$ cat src/rtl/pcileech_bar_wifi_pkg.sv
// Shared definitions for the fake Wi-Fi BAR: register map, error codes,
// initiator FSM states and read-context tag geometry. The responder and the
// initiator both import this package so the two sides cannot disagree on the
// register addresses.
package pcileech_bar_wifi_pkg;

  localparam logic [31:0] WIFI_LINK_STATUS = 32'h0000_0000;
  localparam logic [31:0] WIFI_SCAN_RESULT = 32'h0000_0004;
  localparam logic [31:0] WIFI_SSID        = 32'h0000_0008;
  localparam logic [31:0] WIFI_RSSI        = 32'h0000_000C;
  localparam logic [31:0] WIFI_SCAN_COUNT  = 32'h0000_0010;

  localparam int CTX_W = 88;
  localparam int TAG_W = 8;

  typedef enum logic [1:0] {
    ERR_NONE         = 2'd0,
    ERR_RSP_TIMEOUT  = 2'd1,
    ERR_CTX_MISMATCH = 2'd2,
    ERR_LINK_TIMEOUT = 2'd3
  } wifi_err_e;

  typedef enum logic [3:0] {
    ST_IDLE     = 4'd0,
    ST_WR_SEL   = 4'd1,
    ST_RD_CNT   = 4'd2,
    ST_POLL     = 4'd3,
    ST_POLL_GAP = 4'd4,
    ST_RD_SSID  = 4'd5,
    ST_RD_RSSI  = 4'd6,
    ST_FIN      = 4'd7,
    ST_TRACK    = 4'd8
  } wifi_init_state_e;

endpackage

$ cat src/rtl/pcileech_bar_rd_txn.sv
// Single-outstanding BAR read issuer. An issue pulse (accepted only when no
// read is in flight) produces a one-cycle rd_req_valid strobe carrying the
// current tag; the tag then advances mod 256. Handshake: rd_rsp_valid is
// looked at only from the cycle after the strobe until the read completes; a
// matching ctx gives rsp_ok, a different ctx gives err_ctx, and silence gives
// err_timeout in the cycle where the elapsed-cycle count reaches
// RSP_TIMEOUT-1, so the owner's registered error appears RSP_TIMEOUT cycles
// after the strobe. RSP_TIMEOUT must be at least 2.
module pcileech_bar_rd_txn
  import pcileech_bar_wifi_pkg::*;
#(
  parameter int RSP_TIMEOUT = 32
) (
  input  logic             clk,
  input  logic             rst,
  input  logic             issue,
  input  logic [31:0]      issue_addr,
  output logic [CTX_W-1:0] rd_req_ctx,
  output logic [31:0]      rd_req_addr,
  output logic             rd_req_valid,
  input  logic [CTX_W-1:0] rd_rsp_ctx,
  input  logic [31:0]      rd_rsp_data,
  input  logic             rd_rsp_valid,
  output logic             rsp_ok,
  output logic [31:0]      rsp_data,
  output logic             err_timeout,
  output logic             err_ctx
);

  localparam int CNT_W = $clog2(RSP_TIMEOUT + 1);

  logic [TAG_W-1:0] tag_q, tag_d;
  logic [CTX_W-1:0] ctx_q, ctx_d;
  logic [31:0]      addr_q, addr_d;
  logic             strobe_q, strobe_d;
  logic             wait_q, wait_d;
  logic [CNT_W-1:0] cnt_q, cnt_d;

  // Next-state: strobe -> wait, response/ctx check, timeout count, new issue.
  always_comb begin
    tag_d       = tag_q;
    ctx_d       = ctx_q;
    addr_d      = addr_q;
    strobe_d    = 1'b0;
    wait_d      = wait_q;
    cnt_d       = cnt_q;
    rsp_ok      = 1'b0;
    err_ctx     = 1'b0;
    err_timeout = 1'b0;
    if (strobe_q) begin
      wait_d = 1'b1;
      cnt_d  = CNT_W'(1);
    end else if (wait_q) begin
      if (rd_rsp_valid) begin
        rsp_ok  = (rd_rsp_ctx == ctx_q);
        err_ctx = (rd_rsp_ctx != ctx_q);
        wait_d  = 1'b0;
        cnt_d   = '0;
      end else if (cnt_q == CNT_W'(RSP_TIMEOUT - 1)) begin
        err_timeout = 1'b1;
        wait_d      = 1'b0;
        cnt_d       = '0;
      end else begin
        cnt_d = cnt_q + 1'b1;
      end
    end
    if (issue && !strobe_q && !wait_q) begin
      strobe_d = 1'b1;
      addr_d   = issue_addr;
      ctx_d    = {{(CTX_W - TAG_W){1'b0}}, tag_q};
      tag_d    = tag_q + 1'b1;
    end
  end

  // State registers with synchronous active-low reset.
  always_ff @(posedge clk) begin
    if (!rst) begin
      tag_q    <= '0;
      ctx_q    <= '0;
      addr_q   <= '0;
      strobe_q <= 1'b0;
      wait_q   <= 1'b0;
      cnt_q    <= '0;
    end else begin
      tag_q    <= tag_d;
      ctx_q    <= ctx_d;
      addr_q   <= addr_d;
      strobe_q <= strobe_d;
      wait_q   <= wait_d;
      cnt_q    <= cnt_d;
    end
  end

  assign rd_req_ctx   = ctx_q;
  assign rd_req_addr  = addr_q;
  assign rd_req_valid = strobe_q;
  assign rsp_data     = rd_rsp_data;

endmodule

$ cat src/rtl/pcileech_bar_initiator_wifi.sv
// Host-driver style initiator for the fake Wi-Fi BAR: selects a network,
// reads the scan count, polls link status until connected, then reads SSID
// and RSSI. Optional macro WIFI_INIT_RSSI_TRACK_EN keeps re-reading RSSI every
// TRACK_PERIOD cycles after a successful run. Errors are sticky until the
// next accepted start; result registers keep their last values.
module pcileech_bar_initiator_wifi
  import pcileech_bar_wifi_pkg::*;
#(
  parameter int POLL_GAP     = 64,
  parameter int MAX_POLLS    = 256,
  parameter int RSP_TIMEOUT  = 32,
  parameter int TRACK_PERIOD = 1024
) (
  input  logic             clk,
  input  logic             rst,
  input  logic             start,
  input  logic [1:0]       select_index,
  output logic [31:0]      wr_addr,
  output logic [3:0]       wr_be,
  output logic [31:0]      wr_data,
  output logic             wr_valid,
  output logic [CTX_W-1:0] rd_req_ctx,
  output logic [31:0]      rd_req_addr,
  output logic             rd_req_valid,
  input  logic [CTX_W-1:0] rd_rsp_ctx,
  input  logic [31:0]      rd_rsp_data,
  input  logic             rd_rsp_valid,
  output logic             busy,
  output logic             done,
  output logic             error,
  output logic [1:0]       error_code,
  output logic             link_up,
  output logic [7:0]       scan_count,
  output logic [31:0]      ssid,
  output logic [7:0]       rssi
);

  localparam int POLL_W = $clog2(MAX_POLLS + 1);
  localparam int GAP_W  = $clog2(POLL_GAP + 1);
  localparam int TRK_W  = $clog2(TRACK_PERIOD + 1);

  wifi_init_state_e state_q, state_d;
  wifi_err_e        error_code_q, error_code_d;
  logic [1:0]  sel_q, sel_d;
  logic [31:0] wr_addr_q, wr_addr_d, wr_data_q, wr_data_d, ssid_q, ssid_d;
  logic [3:0]  wr_be_q, wr_be_d;
  logic        wr_valid_q, wr_valid_d, busy_q, busy_d, done_q, done_d;
  logic        error_q, error_d, link_up_q, link_up_d, pend_q, pend_d;
  logic        start_pend_q, start_pend_d;
  logic [7:0]  scan_count_q, scan_count_d, rssi_q, rssi_d;
  logic [POLL_W-1:0] poll_cnt_q, poll_cnt_d;
  logic [GAP_W-1:0]  gap_cnt_q, gap_cnt_d;
  logic [TRK_W-1:0]  track_cnt_q, track_cnt_d;

  logic        issue, begin_seq;
  logic [31:0] issue_addr, txn_rsp_data;
  logic        txn_rsp_ok, txn_err_timeout, txn_err_ctx;

  pcileech_bar_rd_txn #(.RSP_TIMEOUT(RSP_TIMEOUT)) u_rd_txn (
    .clk          (clk),
    .rst          (rst),
    .issue        (issue),
    .issue_addr   (issue_addr),
    .rd_req_ctx   (rd_req_ctx),
    .rd_req_addr  (rd_req_addr),
    .rd_req_valid (rd_req_valid),
    .rd_rsp_ctx   (rd_rsp_ctx),
    .rd_rsp_data  (rd_rsp_data),
    .rd_rsp_valid (rd_rsp_valid),
    .rsp_ok       (txn_rsp_ok),
    .rsp_data     (txn_rsp_data),
    .err_timeout  (txn_err_timeout),
    .err_ctx      (txn_err_ctx)
  );

  // Sequence FSM next-state and registered-output computation.
  always_comb begin
    state_d      = state_q;      error_code_d = error_code_q;
    sel_d        = sel_q;        wr_addr_d    = wr_addr_q;
    wr_data_d    = wr_data_q;    wr_be_d      = wr_be_q;
    wr_valid_d   = 1'b0;         busy_d       = busy_q;
    done_d       = 1'b0;         error_d      = error_q;
    link_up_d    = link_up_q;    scan_count_d = scan_count_q;
    ssid_d       = ssid_q;       rssi_d       = rssi_q;
    pend_d       = pend_q;       poll_cnt_d   = poll_cnt_q;
    gap_cnt_d    = gap_cnt_q;    track_cnt_d  = track_cnt_q;
    start_pend_d = start_pend_q;
    issue        = 1'b0;
    issue_addr   = WIFI_LINK_STATUS;
    begin_seq    = 1'b0;
    case (state_q)
      ST_IDLE: begin_seq = start;
      ST_WR_SEL: begin
        wr_valid_d = 1'b1;
        wr_addr_d  = WIFI_SCAN_RESULT;
        wr_be_d    = 4'hF;
        wr_data_d  = {30'b0, sel_q};
        state_d    = ST_RD_CNT;
      end
      ST_RD_CNT: begin
        issue_addr = WIFI_SCAN_COUNT;
        if (txn_rsp_ok) begin
          scan_count_d = txn_rsp_data[7:0];
          pend_d       = 1'b0;
          state_d      = ST_POLL;
        end
      end
      ST_POLL: begin
        issue_addr = WIFI_LINK_STATUS;
        if (txn_rsp_ok) begin
          pend_d     = 1'b0;
          link_up_d  = txn_rsp_data[0];
          poll_cnt_d = poll_cnt_q + 1'b1;
          gap_cnt_d  = '0;
          if (txn_rsp_data[0]) begin
            state_d = ST_RD_SSID;
          end else if (poll_cnt_q == POLL_W'(MAX_POLLS - 1)) begin
            error_d      = 1'b1;
            error_code_d = ERR_LINK_TIMEOUT;
            busy_d       = 1'b0;
            state_d      = ST_IDLE;
          end else begin
            state_d = ST_POLL_GAP;
          end
        end
      end
      ST_POLL_GAP: begin
        if (gap_cnt_q == GAP_W'(POLL_GAP - 1)) state_d = ST_POLL;
        else gap_cnt_d = gap_cnt_q + 1'b1;
      end
      ST_RD_SSID: begin
        issue_addr = WIFI_SSID;
        if (txn_rsp_ok) begin
          ssid_d  = txn_rsp_data;
          pend_d  = 1'b0;
          state_d = ST_RD_RSSI;
        end
      end
      ST_RD_RSSI: begin
        issue_addr = WIFI_RSSI;
        if (txn_rsp_ok) begin
          rssi_d  = txn_rsp_data[7:0];
          pend_d  = 1'b0;
          state_d = ST_FIN;
        end
      end
      ST_FIN: begin
        done_d = 1'b1;
        busy_d = 1'b0;
`ifdef WIFI_INIT_RSSI_TRACK_EN
        state_d      = ST_TRACK;
        track_cnt_d  = '0;
        start_pend_d = 1'b0;
`else
        state_d = ST_IDLE;
`endif
      end
      ST_TRACK: begin
`ifdef WIFI_INIT_RSSI_TRACK_EN
        // Free-running period counter so strobes land exactly TRACK_PERIOD apart.
        track_cnt_d = (track_cnt_q == TRK_W'(TRACK_PERIOD - 1)) ? '0 : track_cnt_q + 1'b1;
        if (pend_q && txn_rsp_ok) begin
          rssi_d = txn_rsp_data[7:0];
          pend_d = 1'b0;
        end
        if (start || start_pend_q) begin
          // A start arriving mid-read is held until that read completes.
          if (!pend_q) begin_seq = 1'b1;
          else start_pend_d = 1'b1;
        end else if (!pend_q && track_cnt_q == TRK_W'(TRACK_PERIOD - 1)) begin
          issue      = 1'b1;
          issue_addr = WIFI_RSSI;
          pend_d     = 1'b1;
        end
`else
        state_d = ST_IDLE;
`endif
      end
      default: state_d = ST_IDLE;
    endcase
    // Every sequence read state issues once on entry, then waits.
    if (!pend_q && (state_q == ST_RD_CNT || state_q == ST_POLL ||
                    state_q == ST_RD_SSID || state_q == ST_RD_RSSI)) begin
      issue  = 1'b1;
      pend_d = 1'b1;
    end
    if (begin_seq) begin
      busy_d       = 1'b1;
      error_d      = 1'b0;
      error_code_d = ERR_NONE;
      sel_d        = select_index;
      poll_cnt_d   = '0;
      start_pend_d = 1'b0;
      state_d      = ST_WR_SEL;
    end
    // Transaction errors override whatever the state wanted this cycle.
    if (state_q != ST_IDLE && (txn_err_timeout || txn_err_ctx)) begin
      error_d      = 1'b1;
      error_code_d = txn_err_timeout ? ERR_RSP_TIMEOUT : ERR_CTX_MISMATCH;
      busy_d       = 1'b0;
      pend_d       = 1'b0;
      start_pend_d = 1'b0;
      state_d      = ST_IDLE;
    end
  end

  // All FSM state and outputs registered; synchronous active-low reset.
  always_ff @(posedge clk) begin
    if (!rst) begin
      state_q <= ST_IDLE;      error_code_q <= ERR_NONE;
      sel_q <= '0;             wr_addr_q <= '0;     wr_data_q <= '0;
      wr_be_q <= '0;           wr_valid_q <= 1'b0;  busy_q <= 1'b0;
      done_q <= 1'b0;          error_q <= 1'b0;     link_up_q <= 1'b0;
      scan_count_q <= '0;      ssid_q <= '0;        rssi_q <= '0;
      pend_q <= 1'b0;          poll_cnt_q <= '0;    gap_cnt_q <= '0;
      track_cnt_q <= '0;       start_pend_q <= 1'b0;
    end else begin
      state_q <= state_d;      error_code_q <= error_code_d;
      sel_q <= sel_d;          wr_addr_q <= wr_addr_d;   wr_data_q <= wr_data_d;
      wr_be_q <= wr_be_d;      wr_valid_q <= wr_valid_d; busy_q <= busy_d;
      done_q <= done_d;        error_q <= error_d;       link_up_q <= link_up_d;
      scan_count_q <= scan_count_d; ssid_q <= ssid_d;    rssi_q <= rssi_d;
      pend_q <= pend_d;        poll_cnt_q <= poll_cnt_d; gap_cnt_q <= gap_cnt_d;
      track_cnt_q <= track_cnt_d; start_pend_q <= start_pend_d;
    end
  end

  assign wr_addr    = wr_addr_q;
  assign wr_be      = wr_be_q;
  assign wr_data    = wr_data_q;
  assign wr_valid   = wr_valid_q;
  assign busy       = busy_q;
  assign done       = done_q;
  assign error      = error_q;
  assign error_code = error_code_q;
  assign link_up    = link_up_q;
  assign scan_count = scan_count_q;
  assign ssid       = ssid_q;
  assign rssi       = rssi_q;

endmodule

$ cat config.mk
export PLATFORM = ihp-sg13g2
export DESIGN_NAME = pcileech_bar_initiator_wifi
export DESIGN_NICKNAME = d
export VERILOG_FILES = /design/src/rtl/pcileech_bar_wifi_pkg.sv /design/src/rtl/pcileech_bar_rd_txn.sv /design/src/rtl/pcileech_bar_initiator_wifi.sv
export SDC_FILE = /design/constraint.sdc
export NUM_CORES = 1
export LEC_CHECK = 0
export BUFFER_PORTS_ARGS = -buffer_cell sg13g2_buf_2
export CAP_MARGIN = 25
export CORE_MARGIN = 25
export CORE_UTILIZATION = 40
export CTS_BUF_LIST = sg13g2_buf_8
export CTS_CLUSTER_DIAMETER = 40
export DETAILED_ROUTE_END_ITERATION = 6
export PLACE_DENSITY = 0.68
export SYNTH_ARGS = -nofsm -noshare
export SYNTH_HDL_FRONTEND = slang
export SYNTH_HIERARCHICAL = 1
export SYNTH_SLANG_ARGS = --single-unit
$ cat constraint.sdc
create_clock -name clk -period 3.8 [get_ports clk]
set_input_delay 0.95 -clock clk [delete_from_list [all_inputs] [get_ports clk]]
set_output_delay 0.95 -clock clk [all_outputs]
set_load 0.01 [all_outputs]
==> flow_summary_export.csv, run 1 <==
group,metric,value,unit
placement,placedInstanceArea,16200,sq um
layout,final_util,53.9,%
synthesis,synth_area_leaders,"dfrbpq_1, buf_1, a21oi_1",
worst_setup_path,critPathSlowestCell,"and4_1",
layout,drive_above_1_share,22.9,%
routing,viasPerCell,4.68,
sta,hold_viol_final,0,
power_and_ir_drop,vdd_drop_max,4290,uV
die,start_util,41.1,%
synthesis,synthFlopType,"dfrbpq_1",
synthesis,ys_ff_latch,136,
sta,whs,289,ps
layout,final_area,17400,sq um
grt,grt_pass1_wl,48000,um
sta,fmax,0.357,GHz
worst_setup_path,cpPeakStageDelay,320,ps
worst_setup_path,path_cells,"buf_2 -> nor4_1 -> nand4_1 -> nor4_2 -> and4_1 -> nand2_2 -> nor3_1 -> buf_1 -> buf_1 -> nand2b_1 -> a21oi_1",
routing,drt_iter0_drc,264,
hold_path,min_path_type,"reg -> reg",
sta,rsz0062_at_grt,"no",
synthesis,netlist.area_leader.share,50.4,%
sta,maxSlewViolCount,0,
sta,finalSetupViolCount,0,
routing,drt_wl_total,33700,um
synthesis,synth_top_area_cell,"dfrbpq_1",
clock_tree,cts_setup_buffers,0,
layout,final_cell_mix,"buf_2, tielo, dfrbpq_1, tiehi",
layout,syn_to_final_growth,31.3,%
routing,wl_per_cell,26.3,um
clock_tree,cts_made_buffers,49,
worst_setup_path,end_kind,"register",
grt,antenna_found_initial,0,
sta,fin_tns_setup,0,ps
layout,nNetsFinal,1402,
die,rows,47,
clock_tree,cts_root_buf,"buf_8",
worst_setup_path,path_max_fanout,8,
placement,dp_hpwl,28500,um
synthesis,ys_seq_area_share,50.4,%
worst_setup_path,path_class,"in -> reg",
synthesis,yosysUniqueCellTypes,36,
clock_tree,hold_buffers,0,
sta,period_minus_slack,2800,ps
status,violations,"max-fanout violations",
grt,grt_usage,8.02,%
sta,drv_fanout,1,
synthesis,syn-instance-count,859,
sta,timing.final.ws_setup,1000,ps
die,io_pins,370,
die,die-area,53800,sq um
worst_setup_path,worstPathArrival,2970,ps
die,dieHeight,232,um
sta,skew,4.66,ps
sta,worst_slew_pin_slew,357,ps
power_and_ir_drop,power_leakage,1000,nW
routing,postRouteAntennaNets,0,
routing,drt_pass1_iterations,4,
sta,relSlewSlack,85.7,%
worst_setup_path,reg2reg_depth,10,
clock_tree,h-tree-depth,5,
synthesis,avgSynthCellArea,15.4,sq um
worst_setup_path,path_common_cell,"buf_1",
synthesis,synth.cell_area,13200,sq um
clock_tree,path_clk_slew,30,ps
grt,grt_max_degree,17,
layout,fillers,1859,
die,chipWidth,232,um
clock_tree,post_cts_resized,0,
placement,place_inst,1225,
sta,final.period_utilization,73.6,%
placement,dp_slack,693,ps
clock_tree,clock_latency,300,ps
power_and_ir_drop,pwr_density_cell,207,nW/um^2
layout,n_antenna_cell,0,
clock_tree,cts_tree,"done",
die,tapCellCount,0,
synthesis,synth_warnings,4,
flow_run,cap_violations,0,
layout,fin_cells,1282,
worst_setup_path,required,3970,ps
clock_tree,cts_buffer_depth,3,
grt,grt_pass1_vias,6366,
power_and_ir_drop,p_total,3.59,mW
grt,overflow,0,
worst_setup_path,cp-start-kind,"input port",
placement,routabilityCongestion,0.591,
clock_tree,cts_num_sinks,136,
placement,portBuffers,228,
hold_path,whs_path_depth,2,
layout,layout_commonest_cell,"buf_2",
routing,route.detailed.drc,0,
routing,num_vias,5999,
status,run_status,"finished with violations",
die,core_area,32200,sq um
[synth_stat cells, types with 7 or more instances]
library cell,number
nor2_1,34
xnor2_1,18
and2_1,26
inv_1,18
o21ai_1,13
nand3_1,11
xor2_1,7
nor3_1,9
a21oi_1,96
buf_2,16
nand2_1,96
nand4_1,14
mux2_1,23
nand2b_1,76
dfrbpq_1,136
buf_1,190
nor4_1,20
[final timing paths]
check / from / endpoint / slack (ps)
worst max-delay path: rd_rsp_ctx[44] / ssid[7] / 1000
worst min-delay path: u_rd_txn/cnt_q[5] / u_rd_txn/cnt_q[5] / 290
worst max register to register: u_rd_txn/rd_req_ctx[0] / ssid[7] / 1590
worst min register to register: u_rd_txn/cnt_q[5] / u_rd_txn/cnt_q[5] / 290
[registers in the layout (all words and copies together), names as in the netlist]
name,flops
busy,1
done,1
error,1
error_code,2
gap_cnt_q,7
link_up,1
pend_q,1
poll_cnt_q,9
rssi,8
scan_count,8
sel_q,2
ssid,32
state_q,3
u_rd_txn/cnt_q,6
u_rd_txn/rd_req_addr,32
u_rd_txn/rd_req_ctx,8
u_rd_txn/rd_req_valid,1
u_rd_txn/tag_q,8
u_rd_txn/wait_q,1
wr_be,1
wr_data,2
wr_valid,1
[worst max-delay path, delay by kind of cell]
kind / cells / cell delay [ps]
AOI/OAI and AO/OA: 1 / 60
and+or+nand+nor: 7 / 1470
buffers and inverters: 3 / 490
[final cells by class]
cell class              instances  area (sq um)  area share (%)
flip-flops and latches        136          6660            38.3
multi-input cells             488          4770            27.4
repair buffers                276          2420            13.9
tie cells                     306          2220            12.8
clock buffers                  49          1160            6.65
inverters                      19           109           0.627
clock inverters                 8          43.5           0.251
[kinds of logic after synthesis]
logic type | share of synthesized area (%)
compound gates | 8.49
simple gates | 21.6
buf+inv | 13.4
flops | 50.4
other cells | 0.219
xor+xnor | 2.74
mux | 3.15
[layer usage]
| metal | part of all wire [%] | track usage, % | routed length, um |
|---|---|---|---|
| Metal5 | 0 | 0 | 0 |
| Metal4 | 0.66 | 0.0402 | 222 |
| Metal3 | 45 | 13.3 | 15000 |
| Metal2 | 55 | 19.4 | 18400 |
[power breakdown]
part | switching (mW) | internal, mW
Clock | 0.466 | 0.948
Sequential | 0.00844 | 1.97
Combinational | 0.127 | 0.0731
(Power assumes the default switching activity.)
==> run 2, diff against run 1 <==
- ABC_AREA: unset -> 1
- PLACE_DENSITY: 0.68 -> 0.69
- clock period: 3.8 -> 2.85 ns (I/O delays scaled with it)
==> run 2 against run 1 <==
Net effect: the run still ends with max-fanout violations unresolved; die area down 0.84%; combinational power up 85%; critical endpoint is now ssid[15]; clock skew is 9.3 ps higher; sequential cell count is the same.
==> flow_summary_export.csv, run 2 <==
group,metric,value,unit
clock_tree,cts_tree,"done",
grt,antenna_found_initial,0,
die,core_area,32000,sq um
sta,final.period_utilization,70.7,%
power_and_ir_drop,clockPowerShare,38.0,%
clock_tree,h-tree-depth,5,
worst_setup_path,path_cells,"buf_2 -> nor2_1 -> nand2_1 -> nor2_1 -> nand2_1 -> nor2_1 -> nand2_1 -> nor3_1 -> nand3_1 -> buf_4 -> buf_2 -> o21ai_1 -> a21oi_1",
sta,period_minus_slack,2010,ps
synthesis,synthFlopType,"dfrbpq_1",
synthesis,avgSynthCellArea,13.9,sq um
clock_tree,post_cts_resized,0,
sta,worst_slew_pin_slew,428,ps
sta,fmax,0.496,GHz
layout,layout_commonest_cell,"buf_2",
layout,nNetsFinal,1494,
die,io_pins,370,
synthesis,ys_ff_latch,136,
synthesis,synth_top_area_cell,"dfrbpq_1",
placement,portBuffers,228,
routing,drt_pass1_iterations,4,
power_and_ir_drop,switching_share,17.9,%
clock_tree,cts_setup_buffers,0,
clock_tree,cts_num_sinks,136,
sta,relSlewSlack,82.9,%
worst_setup_path,cpPeakStageDelay,370,ps
worst_setup_path,end_kind,"register",
power_and_ir_drop,power_leakage,992,nW
worst_setup_path,path_class,"in -> reg",
synthesis,ys_top_cells_by_count,"buf_1, dfrbpq_1, inv_1",
routing,wl_per_cell,23.5,um
die,rows,47,
worst_setup_path,path_max_fanout,6,
die,chipWidth,231,um
routing,wl_metal4,420,um
routing,wl_metal2,18000,um
synthesis,syn-instance-count,942,
routing,viasPerCell,4.49,
synthesis,yosysUniqueCellTypes,31,
synthesis,synth_warnings,4,
worst_setup_path,cp-start-kind,"input port",
worst_setup_path,setup.worst_path.start,"rd_rsp_ctx[54]",
grt,grt_usage,7.87,%
flow_run,cap_violations,0,
synthesis,ys_seq_area_share,50.9,%
sta,drv_fanout,1,
sta,hold_viol_final,0,
worst_setup_path,critPathSlowestCell,"nand3_1",
synthesis,synth.most_common_cell,"buf_1",
power_and_ir_drop,p_int,4.08,mW
routing,drt_wl_total,32300,um
grt,grt_pass1_vias,6433,
sta,rsz0062_at_grt,"no",
sta,maxSlewViolCount,0,
power_and_ir_drop,vdd_drop_max,4890,uV
sta,timing.final.ws_setup,836,ps
routing,route.detailed.drc,0,
synthesis,synth.cell_area,13100,sq um
grt,grt_max_degree,17,
die,die-area,53300,sq um
die,start_util,40.9,%
clock_tree,clock_latency,310,ps
sta,fin_tns_setup,0,ps
worst_setup_path,worstPathArrival,2190,ps
clock_tree,cts_made_buffers,49,
hold_path,hold_start,"u_rd_txn/cnt_q[5]",
status,run_status,"finished with violations",
layout,n_antenna_cell,0,
power_and_ir_drop,p_total,4.97,mW
clock_tree,hold_buffers,0,
synthesis,netlist.area_leader.share,50.9,%
routing,num_vias,6166,
layout,final_cell_mix,"buf_2, tielo, dfrbpq_1, tiehi, inv_1",
routing,dr_wl_metal3,13900,um
routing,postRouteAntennaNets,0,
worst_setup_path,critPathBufInv,3,
power_and_ir_drop,p_comb_share,7.5,%
routing,drt_iter0_drc,239,
layout,drive_above_1_share,22.4,%
sta,skew,14.0,ps
grt,overflow,0,
power_and_ir_drop,pwr_density_cell,286,nW/um^2
worst_setup_path,r2r_start,"state_q[0]",
placement,routabilityCongestion,0.609,
status,violations,"max-fanout violations",
placement,dp_slack,469,ps
placement,dp_hpwl,27400,um
grt,grt_pass1_wl,47100,um
power_and_ir_drop,pwr-share-seq,54.5,%
layout,syn_to_final_growth,32.7,%
clock_tree,cts_root_buf,"buf_8",
worst_setup_path,required,3030,ps
power_and_ir_drop,p_switching,0.891,mW
die,tapCellCount,0,
clock_tree,path_clk_slew,20,ps
clock_tree,cts_buffer_depth,3,
hold_path,min_path_type,"reg -> reg",
worst_setup_path,crit_family,"simple AND/OR/NAND/NOR gates",
synthesis,synth_area_leaders,"dfrbpq_1, buf_1, a21oi_1",
sta,finalSetupViolCount,0,
die,dieHeight,231,um
-- run 2: cell families (layout without fill, tap and decap cells) --
kind of cell           count (synthesis)  in the layout  synth area share [%]
buffers and inverters                334            464                  17.4
AO/OA/AOI/OAI                        221            221                  15.4
AND/OR/NAND/NOR                      238            238                  15.0
other                                  4            306                 0.222
flip-flops                           136            136                  50.9
XOR/XNOR                               9              9                 0.998
-- run 2: worst paths after layout --
path,depth (start not counted),slack (ps),to
min,2,270,u_rd_txn/cnt_q[5]
max reg2reg,13,860,u_rd_txn/tag_q[2]
max,13,840,ssid[15]
min reg2reg,2,270,u_rd_txn/cnt_q[5]
-- run 2: tightest hold or removal path, cell delays in order, from the launching register on --
cell and delay, ps:
dfrbpq_1 160, inv_1 40, nor2_1 40
-- run 2: per-layer routing --
metal | part of all wire [%] | up-vias | track usage (%)
Metal1 | - | 3481 | -
Metal3 | 43 | 65 | 12.4
Metal5 | 0.015 | - | 0
Metal2 | 56 | 2616 | 19.7
Metal4 | 1.3 | 4 | 0.161
-- run 2: area by class of cell --
class	instances	area [sq um]
fillers	1847	14600
inverters	125	693
repair buffers	282	2480
multi-input cells	468	4120
clock buffers	49	1160
tie cells	306	2220
clock inverters	8	43.5
flip-flops and latches	136	6660
-- run 2: through the flow --
| step | cell area, sq um | util (%) | instances | hold slack [ps] |
|---|---|---|---|---|
| floorplan | 15300 | - | 1244 | 254 |
| global placement | 16200 | 50.6 | 1317 | 272 |
| detailed placement | 16200 | 50.6 | 1317 | 268 |
| CTS | 17400 | 54.3 | 1374 | 276 |
| global route | 17400 | 54.3 | 1374 | 295 |
| finish | 17400 | 54.3 | 1374 | 274 |
-- run 2: power by group through the flow --
stage | logic [mW] | clock network (mW) | registers [mW]
global route | 0.420 | 2.03 | 2.72
global placement | 0.349 | 0 | 2.73
CTS | 0.356 | 1.93 | 2.71
floorplan | 0.242 | 0 | 2.74
detailed placement | 0.354 | 0 | 2.74
finish | 0.372 | 1.89 | 2.71
